===== src/rtl/tone_period_meter.sv =====
// rtl/tone_period_meter.sv - measures samples spanned by n_periods tone periods from dual-sample input
module tone_period_meter #(
  parameter int W_CNT  = 24,
  parameter int W_NPER = 8
) (
  input  logic              clock,
  input  logic              resetb,
  input  logic              enable,
  input  logic              samp0,
  input  logic              samp1,
  input  logic [W_NPER-1:0] n_periods,
  output logic [W_CNT-1:0]  result,
  output logic              result_valid,
  input  logic              result_ready,
  output logic              overrun,
  input  logic              clr_overrun,
  output logic              timeout,
  output logic              busy
);

  typedef enum logic [1:0] {IDLE, ARM, MEASURE} state_t;

  localparam logic [W_CNT-1:0]  CNT_ONE   = W_CNT'(1);
  localparam logic [W_CNT-1:0]  CNT_TWO   = W_CNT'(2);
  localparam logic [W_CNT-1:0]  CNT_LIMIT = {{(W_CNT-1){1'b1}}, 1'b0};
  localparam logic [W_NPER-1:0] NPER_ONE  = W_NPER'(1);

  state_t            state, state_next;
  logic              prev;
  logic [W_CNT-1:0]  cnt, cnt_next;
  logic [W_NPER-1:0] ecnt, ecnt_next;
  logic [W_NPER-1:0] nper, nper_next;
  logic              timeout_next;
  logic              capture;

  logic              edge0, edge1, edge_any;
  logic [W_CNT-1:0]  restart;
  logic [W_CNT-1:0]  measured;
  logic [W_NPER-1:0] n_eff;
  logic [W_NPER-1:0] ecnt_inc;

  // An edge between the previous pair and samp0 lands at p=0; between samp0 and samp1 at p=1.
  assign edge0    = !prev && samp0;
  assign edge1    = !samp0 && samp1;
  assign edge_any = edge0 || edge1;
  assign restart  = edge1 ? CNT_ONE : CNT_TWO;
  assign measured = edge1 ? cnt + CNT_ONE : cnt;
  assign n_eff    = (nper == '0) ? NPER_ONE : nper;
  assign ecnt_inc = ecnt + NPER_ONE;
  assign busy     = (state == MEASURE);

  always_ff @(posedge clock or negedge resetb) begin
    if (!resetb) begin
      state <= IDLE;
    end else begin
      state <= state_next;
    end
  end

  always_comb begin
    state_next   = state;
    cnt_next     = cnt;
    ecnt_next    = ecnt;
    nper_next    = nper;
    timeout_next = 1'b0;
    capture      = 1'b0;
    if (!enable) begin
      state_next = IDLE;
    end else begin
      case (state)
        IDLE: state_next = ARM;
        ARM: begin
          if (edge_any) begin
            cnt_next   = restart;
            ecnt_next  = '0;
            nper_next  = n_periods;
            state_next = MEASURE;
          end
        end
        MEASURE: begin
          if (edge_any) begin
            if (ecnt_inc == n_eff) begin
              capture   = 1'b1;
              cnt_next  = restart;
              ecnt_next = '0;
            end else begin
              cnt_next  = cnt + CNT_TWO;
              ecnt_next = ecnt_inc;
            end
          end else if (cnt >= CNT_LIMIT) begin
            // Saturation reached without an edge: drop the partial count and rearm.
            timeout_next = 1'b1;
            state_next   = ARM;
          end else begin
            cnt_next = cnt + CNT_TWO;
          end
        end
        default: state_next = IDLE;
      endcase
    end
  end

  always_ff @(posedge clock or negedge resetb) begin
    if (!resetb) begin
      prev         <= 1'b0;
      cnt          <= '0;
      ecnt         <= '0;
      nper         <= '0;
      timeout      <= 1'b0;
      result       <= '0;
      result_valid <= 1'b0;
      overrun      <= 1'b0;
    end else begin
      prev    <= samp1;
      cnt     <= cnt_next;
      ecnt    <= ecnt_next;
      nper    <= nper_next;
      timeout <= timeout_next;
      if (capture) begin
        result       <= measured;
        result_valid <= 1'b1;
      end else if (result_valid && result_ready) begin
        result_valid <= 1'b0;
      end
      if (clr_overrun) begin
        overrun <= 1'b0;
      end else if (capture && result_valid && !result_ready) begin
        overrun <= 1'b1;
      end
    end
  end

endmodule


===== config.mk =====
export PLATFORM = ihp-sg13g2
export DESIGN_NAME = tone_period_meter
export DESIGN_NICKNAME = d
export VERILOG_FILES = /design/src/rtl/tone_period_meter.sv
export SDC_FILE = /design/constraint.sdc
export NUM_CORES = 1
export LEC_CHECK = 0
export BUFFER_PORTS_ARGS = -buffer_cell sg13g2_buf_2
export CAP_MARGIN = 20
export CORE_AREA = 22 22 134 137
export CTS_CLUSTER_SIZE = 4
export DETAILED_ROUTE_END_ITERATION = 8
export DIE_AREA = 0 0 156 159
export PLACE_DENSITY = 0.81
export SLEW_MARGIN = 20
export SYNTH_ARGS = -nofsm -noshare
export SYNTH_HDL_FRONTEND = slang
export SYNTH_SLANG_ARGS = --single-unit
export TNS_END_PERCENT = 20

===== constraint.sdc =====
create_clock -name clock -period 2.39 [get_ports clock]
set_clock_uncertainty 0.1 [all_clocks]
set_input_delay 0.239 -clock clock [delete_from_list [all_inputs] [get_ports clock]]
set_output_delay 0.239 -clock clock [all_outputs]
set_load 0.05 [all_outputs]

==> results of run 1 <==
==> layout make-up <==
| cell class | count | share of cell area, % |
|---|---|---|
| clock buffers | 17 | 4.83 |
| flip-flops and latches | 70 | 42.3 |
| repair buffers | 93 | 10.6 |
| multi-input cells | 312 | 40.7 |
| clock inverters | 10 | 0.671 |
| inverters | 13 | 0.872 |
==> flip-flops by register name, summed over array words and instances, names as in the netlist <==
signal,flops
state,2
prev,1
nper,8
cnt,24
overrun,1
ecnt,8
result_valid,1
timeout,1
result,24
==> cell usage in the layout, fill, tap and decap left out, types with 12 or more instances in the layout <==
| cell type | n |
|---|---|
| inv_1 | 23 |
| xor2_1 | 14 |
| dfrbpq_1 | 70 |
| buf_8 | 16 |
| buf_1 | 38 |
| a21oi_1 | 12 |
| nor4_1 | 22 |
| dlygate4sd3_1 | 12 |
| buf_2 | 43 |
| o21ai_1 | 47 |
| xnor2_1 | 20 |
| a21o_1 | 42 |
| nor2_1 | 14 |
| nand2_1 | 54 |
| nand3_1 | 14 |
==> metrics by stage <==
step	area [sq um]	hold slack (ns)	total power, mW	util [%]
global route	8110	0.0117	3.08	64.0
finish	8110	0.0378	2.98	64.0
detailed placement	7470	0.175	2.13	58.9
floorplan	7240	0.171	2.05	-
CTS	8100	0.0104	2.99	63.8
global placement	7470	0.173	2.11	58.9
==> worst paths after layout <==
kind | from | to | slack (ns) | cells past startpoint
min in group clock | samp0 | cnt[0] | 0.12 | 4
setup reg to reg | cnt[2] | cnt[18] | 0.34 | 9
hold reg to reg | result[3] | result[3] | 0.18 | 2
max in group asynchronous | resetb | ecnt[3] | 1.41 | 4
setup / recovery | cnt[2] | cnt[18] | 0.34 | 9
hold / removal | resetb | cnt[11] | 0.04 | 1
==> worst max-delay path: stages (launching register included) <==
cell and delay [ns]:
dfrbpq_1 0.24, nand3_1 0.31, nor4_2 0.23, nand3_1 0.17, o21ai_1 0.18, buf_1 0.15
buf_1 0.17, buf_1 0.18, a21o_1 0.10, a21o_1 0.10
==> what timing repair did <==
item,in CTS,in global routing
setup endpoints to repair,0,0
endpoints found under the hold margin,12,1
setup buffers,0,0
hold buffers,11,1
==> routing by layer <==
metal | vias to the layer above | global-route usage (%) | wire, um
Metal5 | - | 0 | 0
Metal4 | 0 | 0.382 | 460
Metal3 | 65 | 9.89 | 5040
Metal2 | 1566 | 19.8 | 7480
Metal1 | 1719 | - | -
==> power breakdown <==
group          switching [mW]  internal (mW)
clock network           0.329          0.516
logic                   0.177          0.158
registers              0.0815           1.71
==> cells by family after synthesis <==
family | Yosys count | synth area share [%]
xor+xnor | 34 | 6.81
simple gates | 166 | 21.4
buf+inv | 58 | 7.04
compound gates | 103 | 15.2
flops | 70 | 47.3
mux | 9 | 2.25
==> qor.csv, run 1 <==
stage;metric;value;unit
outcome;outcome;finished, violations left;
outcome;violations;fanout limit;
clock_tree;clock-root-buffer;buf_4;
power;leakagePower;331;nW
floorplanning;die_x;156;um
setup_path;arrival;2.16;ns
drt;antenna_left;0;
power;vdd_ir_drop_max;4990;uV
worst_hold_path;hp-class;in2async;
logic_synthesis;syn_area;7240;sq um
logic_synthesis;synth_top_area_share;47.3;%
floorplanning;start_util;57.1;%
logic_synthesis;synth.most_common_cell;dfrbpq_1;
drt;wl;13.0;mm
setup_path;criticalPathCategory;reg2reg;
grt;grt_pass1_wl;20.8;mm
logic_synthesis;synth_top_cell_by_area;dfrbpq_1;
setup_path;required;2.50;ns
floorplanning;row_count;30;
sta;fin_ws;0.340;ns
grt;grt_max_degree;17;
place;dp_slack;0.395;ns
flow_run;drv_cap;0;
cells_and_area;nFillCells;635;
sta;fanout_violations;1;
logic_synthesis;synthTopCellsByArea;dfrbpq_1, a21o_1, o21ai_1, nand2_1, xnor2_1;
cells_and_area;regArea;3430;sq um
grt;grt_pass1_vias;3285;
place;io_buffers;42;
grt;grtUsageTotal;7.24;%
clock_tree;cts_buffers;17;
clock_tree;cts_buffer_depth;2;
drt;drt_iter0_drc;209;
setup_path;cp-start-kind;flip-flop;
cells_and_area;layout-drive-gt1-share;12.4;%
cells_and_area;fin_cells;515;
sta;setup_tns;0;ns
sta;max_freq;488;MHz
drt;dr.pass1.iters;4;
cells_and_area;multi_input_area;3300;sq um
place;gp_congestion;0.483;
floorplanning;core_area;12700;sq um
place;dp.cells;476;
logic_synthesis;avgSynthCellArea;16.5;sq um
power;p_per_area;367;nW/um^2
drt;wl_per_cell;25.2;um
clock_tree;clk_pin_slew;0.03;ns
grt;antenna_found_initial;0;
sta;worstMarginPinSlew;0.308;ns
logic_synthesis;synth_common_cells;dfrbpq_1, nand2_1, o21ai_1;
place;dp_hpwl;9.71;mm
floorplanning;ioPinCount;43;
clock_tree;clk_latency;0.33;ns
cells_and_area;antenna_cells;0;
logic_synthesis;synthCells;440;
drt;via_per_inst;6.50;
cells_and_area;fin_nets;522;
logic_synthesis;synth_flop_cell;dfrbpq_1;
clock_tree;cts_resized;0;
sta;finalSetupViolCount;0;
clock_tree;cts.sinks;70;
floorplanning;die_h;159;um
drt;num_vias;3350;
setup_path;cp-end-kind;flip-flop;
sta;hold_violations;0;
logic_synthesis;synth-seq-cells;70;
clock_tree;cts_max_level;4;
grt;grt.overflow.total;0;
sta;rsz0062_at_grt;no;
cells_and_area;area_delta_synth_final;12.0;%
sta;max-slew-margin-rel;87.7;%
clock_tree;cts_tree;done;
drt;drc;0;
logic_synthesis;synthDistinctLibCells;30;
sta;finalMaxSlewViolations;0;
logic_synthesis;ys_warn_count;1;
sta;period_minus_slack;2.05;ns
logic_synthesis;ys_seq_area_share;47.3;%
floorplanning;tapCellCount;0;
setup_path;cp_max_fo;7;
floorplanning;dieArea;24800;sq um
logic_synthesis;synth_nets;455;
sta;timing.final.crit_share;85.8;%
Note: power is estimated with default switching activity, not from simulation.
==> run 2: changes to the inputs <==
--- a/config.mk
+++ b/config.mk
@@ -7,10 +7,10 @@
 export LEC_CHECK = 0
 export BUFFER_PORTS_ARGS = -buffer_cell sg13g2_buf_2
 export CAP_MARGIN = 20
-export CORE_AREA = 22 22 134 137
+export CORE_AREA = 18 18 130 133
 export CTS_CLUSTER_SIZE = 4
 export DETAILED_ROUTE_END_ITERATION = 8
-export DIE_AREA = 0 0 156 159
+export DIE_AREA = 0 0 148 151
 export PLACE_DENSITY = 0.81
 export SLEW_MARGIN = 20
 export SYNTH_ARGS = -nofsm -noshare
==> run 2 against run 1 <==
Effect of this change:
- the run still ends with fanout limit unresolved
- core utilization rose by 0.26 points
- sequential share of layout area barely moved
- clock power barely moved
- via count rose by 1.8%
- flip-flop and latch count did not move
- final cell count rose by 0.19%
- total power rose by 0.10%
- critical path depth fell by 1
- clock-buffer cell count did not move
==> qor.csv, run 2 (synthesis gave the netlist of run 1 again) <==
stage;metric;value;unit;change
outcome;outcome;finished, violations left;;
outcome;violations;fanout limit;;
sta;rsz0062_at_grt;no;;
power;power_frac_seq;60.2;%;about the same
cells_and_area;area_delta_synth_final;12.0;%;about the same
place;place_area;7480;sq um;+0.19%
sta;period_minus_slack;2.00;ns;-0.0510 ns
floorplanning;tapCellCount;0;;unchanged
drt;metal4_length;600;um;+30%
drt;drt_iter0_drc;266;;+27%
grt;antenna_found_initial;0;;unchanged
floorplanning;core_area;12600;sq um;-0.43%
power;leakagePower;328;nW;-1.0%
cells_and_area;design_area;8110;sq um;about the same
power;clkPwrFrac;28.5;%;about the same
floorplanning;start_util;57.4;%;+0.25 points
setup_path;required;2.50;ns;about the same
cells_and_area;largestRegisters;cnt: 24 flops, result: 24 flops;;
power;vdd_ir_drop_max;8760;uV;+75%
sta;hold_violations;0;;unchanged
sta;timing.final.crit_share;83.6;%;-2.1 points
power;switching_power;0.591;mW;+0.47%
setup_path;arrival;2.11;ns;-0.05 ns
floorplanning;die_h;151;um;-5.0%
setup_path;cp-end-kind;flip-flop;;
drt;num_vias;3411;;+1.8%
cells_and_area;final_cell_mix;dfrbpq_1, nand2_1, o21ai_1;;
cells_and_area;final_util;64.2;%;+0.26 points
grt;grtUsageTotal;8.24;%;+1.0 points
drt;wl;12.8;mm;-1.2%
place;io_buffers;42;;unchanged
clock_tree;clk_latency;0.33;ns;about the same
drt;wl_per_cell;24.8;um;-1.4%
grt;grt_pass1_wl;20.9;mm;about the same
drt;metal2Wirelength;7.05;mm;-5.8%
sta;finalSetupViolCount;0;;unchanged
sta;worstMarginPinSlew;0.349;ns;+0.0402 ns
sta;hold_ws;0.0290;ns;-0.00882 ns
power;p_per_area;367;nW/um^2;+0.13%
grt;grt.overflow.total;0;;unchanged
clock_tree;cts_tree;done;;
setup_path;cp_max_fo;8;;+1
setup_path;cp-start-kind;flip-flop;;
floorplanning;dieArea;22300;sq um;-9.9%
drt;wl_metal3;5.17;mm;+2.7%
sta;setup_tns;0;ns;unchanged
sta;max_freq;500;MHz;+2.6%
clock_tree;cts.repair_timing.setup_buffer_count;0;;unchanged
clock_tree;cts_max_level;4;;unchanged
clock_tree;cts_buffer_depth;2;;unchanged
power;p_comb_share;11.4;%;about the same
drt;via_per_inst;6.61;;+1.6%
clock_tree;clock-root-buffer;buf_4;;
sta;finalMaxSlewViolations;0;;unchanged
floorplanning;die_x;148;um;-5.1%
floorplanning;row_count;30;;unchanged
place;dp_hpwl;9.56;mm;-1.5%
clock_tree;clk_pin_slew;0.03;ns;about the same
flow_run;drv_cap;0;;unchanged
clock_tree;cts.sinks;70;;unchanged
sta;fanout_violations;1;;unchanged
cells_and_area;antenna_cells;0;;unchanged
worst_hold_path;hp-class;in2reg;;
place;gp_congestion;0.467;;-3.2%
drt;dr.pass1.iters;4;;unchanged
power;switching_share;19.8;%;+0.073 points
cells_and_area;final_common_cell;dfrbpq_1;;
cells_and_area;layout-drive-gt1-share;12.4;%;-0.024 points
grt;grt_max_degree;17;;unchanged
cells_and_area;fin_nets;523;;+0.19%
drt;antenna_left;0;;unchanged
grt;grt_pass1_vias;3293;;+0.24%
clock_tree;cts_buffers;17;;unchanged
power;p_int;2.39;mW;about the same
floorplanning;ioPinCount;43;;unchanged
drt;drc;0;;unchanged
sta;max-slew-margin-rel;86.1;%;-1.6 points
setup_path;criticalPathCategory;reg2reg;;
==> run 2: critical path, stage by stage (launching register included) <==
cell and delay, ns:
dfrbpq_1 0.25, nand4_1 0.22, nor4_2 0.32, nand3_1 0.19, o21ai_1 0.19, buf_1 0.19, buf_1 0.20, a21o_1 0.12
a21o_1 0.10
==> run 2: through the flow <==
step | worst slack, ns | power, mW | instances
after detailed placement | 0.442 | 2.13 | 478
after global placement | 0.482 | 2.11 | 478
after global routing | 0.197 | 3.09 | 516
after CTS | 0.404 | 2.99 | 516
after floorplan | 0.744 | 2.05 | 440
final | 0.391 | 2.98 | 516
==> run 2: path summary, 6_finish.rpt <==
path / to / cells past startpoint / slack, ns / start
setup / recovery: cnt[15] / 8 / 0.39 / cnt[10]
hold / removal: result_valid / 3 / 0.03 / result_ready
setup reg to reg: cnt[15] / 8 / 0.39 / cnt[10]
hold reg to reg: result[4] / 2 / 0.18 / result[4]
max in group asynchronous: cnt[10] / 3 / 1.60 / resetb
min in group asynchronous: result[9] / 1 / 0.07 / resetb
==> run 2: power groups by stage <==
stage / clock (mW) / sequential, mW / combinational [mW]
final: 0.848 / 1.79 / 0.338
after global routing: 0.919 / 1.80 / 0.372
after CTS: 0.865 / 1.79 / 0.336
after detailed placement: 0 / 1.81 / 0.322
after global placement: 0 / 1.80 / 0.308
after floorplan: 0 / 1.77 / 0.284
==> run 2: routing by layer <==
layer   up-vias  part of all wire [%]  GRT usage (%)
Metal5        -                     0              0
Metal3      101                    40           11.3
Metal2     1586                    55           23.3
Metal1     1724                     -              -
Metal4        0                   4.7              0
==> run 2: final cells by class <==
cell class | instances | area (sq um)
clock buffers | 17 | 392
fillers | 637 | 4520
flip-flops and latches | 70 | 3430
inverters | 13 | 70.8
repair buffers | 94 | 860
multi-input cells | 312 | 3300
clock inverters | 10 | 54.4
==> run 2: what timing repair did <==
item / CTS / global route
endpoints found under the hold margin: 12 / 0
hold buffers: 11 / 0
gates resized for setup: 0 / 0
==> run 3: changes to the inputs <==
--- a/config.mk
+++ b/config.mk
@@ -5,13 +5,14 @@
 export SDC_FILE = /design/constraint.sdc
 export NUM_CORES = 1
 export LEC_CHECK = 0
+export ABC_AREA = 1
 export BUFFER_PORTS_ARGS = -buffer_cell sg13g2_buf_2
 export CAP_MARGIN = 20
-export CORE_AREA = 18 18 130 133
+export CORE_AREA = 18 18 131 134
 export CTS_CLUSTER_SIZE = 4
 export DETAILED_ROUTE_END_ITERATION = 8
-export DIE_AREA = 0 0 148 151
-export PLACE_DENSITY = 0.81
+export DIE_AREA = 0 0 149 152
+export PLACE_DENSITY = 0.77
 export SLEW_MARGIN = 20
 export SYNTH_ARGS = -nofsm -noshare
 export SYNTH_HDL_FRONTEND = slang
==> constraint.sdc (replaced) <==
create_clock -name clock -period 1.8 [get_ports clock]
set_clock_uncertainty 0.1 [all_clocks]
set_input_delay 0.18 -clock clock [delete_from_list [all_inputs] [get_ports clock]]
set_output_delay 0.18 -clock clock [all_outputs]
set_load 0.05 [all_outputs]
==> run 3 against run 2 <==
Effect of this change:
- the flow still finishes with violations (fanout limit)
- hold slack gained 0.16 ns
- flip-flop and latch count is the same
- final area is 0.49% lower
- largest power group unchanged
- highest routed layer is now Metal5
==> qor.csv, run 3 <==
stage;metric;value;unit;change
outcome;outcome;finished, violations left;;
outcome;violations;fanout limit;;
logic_synthesis;synth_flop_cell;dfrbpq_1;;
floorplanning;start_util;52.0;%;-5.4 points
drt;wl;12.4;mm;-3.1%
grt;grt.overflow.total;0;;unchanged
logic_synthesis;synthCells;431;;-2.0%
setup_path;r2r_end;result[13];;
floorplanning;core_area;12700;sq um;+0.86%
drt;wl_metal3;5.32;mm;+2.7%
logic_synthesis;syn_area;6620;sq um;-8.6%
sta;setup_tns;0;ns;unchanged
worst_hold_path;min_path_cells;2;;-1
cells_and_area;final_common_cell;nand2_1;;
setup_path;reg2reg_slack;0.09;ns;-0.30 ns
floorplanning;die_x;149;um;+0.68%
drt;wl_per_cell;22.1;um;-11%
cells_and_area;nFillCells;641;;+0.63%
setup_path;reg2reg_from;ecnt[0];;
power;leakagePower;340;nW;+3.8%
setup_path;r2r_cells;13;;+5
grt;grt_pass1_wl;19.6;mm;-6.1%
power;p_per_area;487;nW/um^2;+33%
logic_synthesis;synth_top_area_share;51.8;%;+4.5 points
floorplanning;die_h;152;um;+0.66%
setup_path;cp-start-kind;flip-flop;;
clock_tree;clock-root-buffer;buf_4;;
setup_path;cp-end-kind;flip-flop;;
sta;finalSetupViolCount;0;;unchanged
floorplanning;dieArea;22600;sq um;+1.3%
drt;metal2Wirelength;6.56;mm;-6.8%
place;dp_hpwl;9.48;mm;-0.79%
cells_and_area;layout-drive-gt1-share;15.7;%;+3.3 points
clock_tree;cts.sinks;70;;unchanged
logic_synthesis;synth.most_common_cell;nand2_1;;
drt;dr.pass1.iters;5;;+1
logic_synthesis;avgSynthCellArea;15.4;sq um;-6.7%
logic_synthesis;synthDistinctLibCells;25;;-17%
floorplanning;ioPinCount;43;;unchanged
place;gp_congestion;0.460;;-1.5%
place;io_buffers;42;;unchanged
flow_run;drv_cap;0;;unchanged
cells_and_area;fin_nets;569;;+8.8%
clock_tree;cts_tree;done;;
cells_and_area;largestRegisters;cnt: 24 flops, result: 24 flops;;
clock_tree;cts_buffer_depth;2;;unchanged
logic_synthesis;synth_common_cells;nand2_1, dfrbpq_1, inv_1, nor2_1, o21ai_1;;
sta;max-slew-margin-rel;88.3;%;+2.3 points
setup_path;cp_max_fo;8;;unchanged
sta;rsz0062_at_grt;yes;;
setup_path;required;1.90;ns;-0.60 ns
cells_and_area;final_cell_mix;nand2_1, dfrbpq_1, inv_1;;
worst_hold_path;holdPathEnd;result[0];;
floorplanning;row_count;30;;unchanged
worst_hold_path;min_from;result[0];;
setup_path;arrival;1.81;ns;-0.30 ns
drt;num_vias;3261;;-4.4%
logic_synthesis;synthTopCellsByArea;dfrbpq_1, nand2_1, xnor2_1, o21ai_1, nor2_1;;
logic_synthesis;synth_nets;446;;-2.0%
clock_tree;clk_pin_slew;0.03;ns;about the same
sta;period_minus_slack;1.71;ns;-0.291 ns
sta;hold_violations;0;;unchanged
clock_tree;cts_max_level;4;;unchanged
drt;via_per_inst;5.80;;-12%
grt;grtUsageTotal;7.59;%;-0.65 points
sta;max_freq;586;MHz;+17%
sta;timing.final.crit_share;94.9;%;+11 points
logic_synthesis;synth-seq-cells;70;;unchanged
sta;fanout_violations;1;;unchanged
cells_and_area;area_delta_synth_final;22.0;%;
setup_path;criticalPathCategory;reg2reg;;
power;power;3.93;mW;+32%
drt;drc;0;;unchanged
logic_synthesis;ys_warn_count;1;;unchanged
drt;drt_iter0_drc;274;;+3.0%
logic_synthesis;ys_seq_area_share;51.8;%;+4.5 points
grt;antenna_found_initial;0;;unchanged
place;dp_slack;-0.0160;ns;-0.458 ns
drt;antenna_left;0;;unchanged
power;vdd_ir_drop_max;6810;uV;-22%
grt;grt_max_degree;17;;unchanged
drt;dr.max_layer_used;Metal5;;
clock_tree;cts_buffers;17;;unchanged
drt;metal4_length;513;um;-14%
logic_synthesis;synth_top_cell_by_area;dfrbpq_1;;
grt;grt_pass1_vias;3281;;-0.36%
clock_tree;clk_latency;0.33;ns;about the same
sta;finalMaxSlewViolations;0;;unchanged
cells_and_area;antenna_cells;0;;unchanged
worst_hold_path;hp-class;reg2reg;;
sta;fin_ws;0.0922;ns;-0.299 ns
floorplanning;tapCellCount;0;;unchanged
sta;worstMarginPinSlew;0.292;ns;-0.0565 ns
run 3: changes by cell type in the layout (fill, tap and decap cells not counted), sizes merged, moves of 4 or more:
cell	previous run	this run
nand2	54	97
a21o	42	0
nor2	14	48
inv	23	56
nor4	25	7
buf	100	117
xnor2	20	37
xor2	14	5
and2	9	1
nand2b	6	12
and3	4	0
and4	4	0
mux2	9	5
o21ai	47	43
run 3: area by class of cell:
type                    instances  area [sq um]  area share (%)
clock inverters                10          54.4           0.674
inverters                      46           259            3.21
clock buffers                  17           392            4.86
repair buffers                113          1060            13.2
multi-input cells             306          2870            35.6
flip-flops and latches         70          3430            42.5
run 3: worst max-delay path by stage:
stage	end	depth (start not counted)	startpoint	slack (ns)
floorplan	result[17]	13	ecnt[1]	0.23
global placement	cnt[6]	13	ecnt[1]	0.09
detailed placement	result[13]	13	ecnt[0]	-0.02
CTS	result[5]	13	ecnt[0]	0.007
global route	result[5]	12	ecnt[0]	-0.05
finish	result[13]	13	ecnt[0]	0.09
run 3: timing repair:
item / CTS / global route
hold buffers: 13 / 0
endpoints found under the setup margin: 10 / 51
setup buffers: 0 / 9
resized for setup: 2 / 19
pin swaps: 1 / 10
hold endpoints to repair: 15 / 0
run 3: per-layer routing:
| metal | vias up | global-route usage (%) |
|---|---|---|
| Metal1 | 1699 | - |
| Metal4 | 3 | 0.0396 |
| Metal2 | 1469 | 19.0 |
| Metal3 | 90 | 12.0 |
| Metal5 | - | 0 |
run 3: worst max-delay path: stages (launching register included):
cell and delay (ns):
dfrbpq_2 0.21, nand2_2 0.07, nor3_2 0.15, nand4_1 0.15, buf_2 0.13, nand2_1 0.05
nand3_1 0.07, nand2_1 0.06, nand3_1 0.12, nor2_2 0.10, nand2_2 0.06, buf_4 0.10
buf_2 0.12, o21ai_1 0.10
run 3: logic make-up after synthesis:
logic type | share of synthesized area (%)
AOI/OAI and AO/OA | 7.57
xor gates and xnor gates | 9.21
buffers and inverters | 5.26
DFF | 51.8
muxes | 1.37
and+or+nand+nor | 24.8
run 3: power breakdown:
part	internal [mW]	switching, mW
sequential	2.31	0.0735
combinational	0.189	0.246
clock	0.685	0.427
run 3: stage by stage:
| stage | cell area [sq um] | instances | utilization [%] | hold slack (ns) |
|---|---|---|---|---|
| floorplan | 6620 | 431 | - | 0.112 |
| global placement | 7270 | 513 | 57.1 | 0.179 |
| detailed placement | 7270 | 513 | 57.1 | 0.181 |
| CTS | 7940 | 553 | 62.3 | 0.170 |
| global route | 8070 | 562 | 63.4 | 0.194 |
| finish | 8070 | 562 | 63.4 | 0.187 |
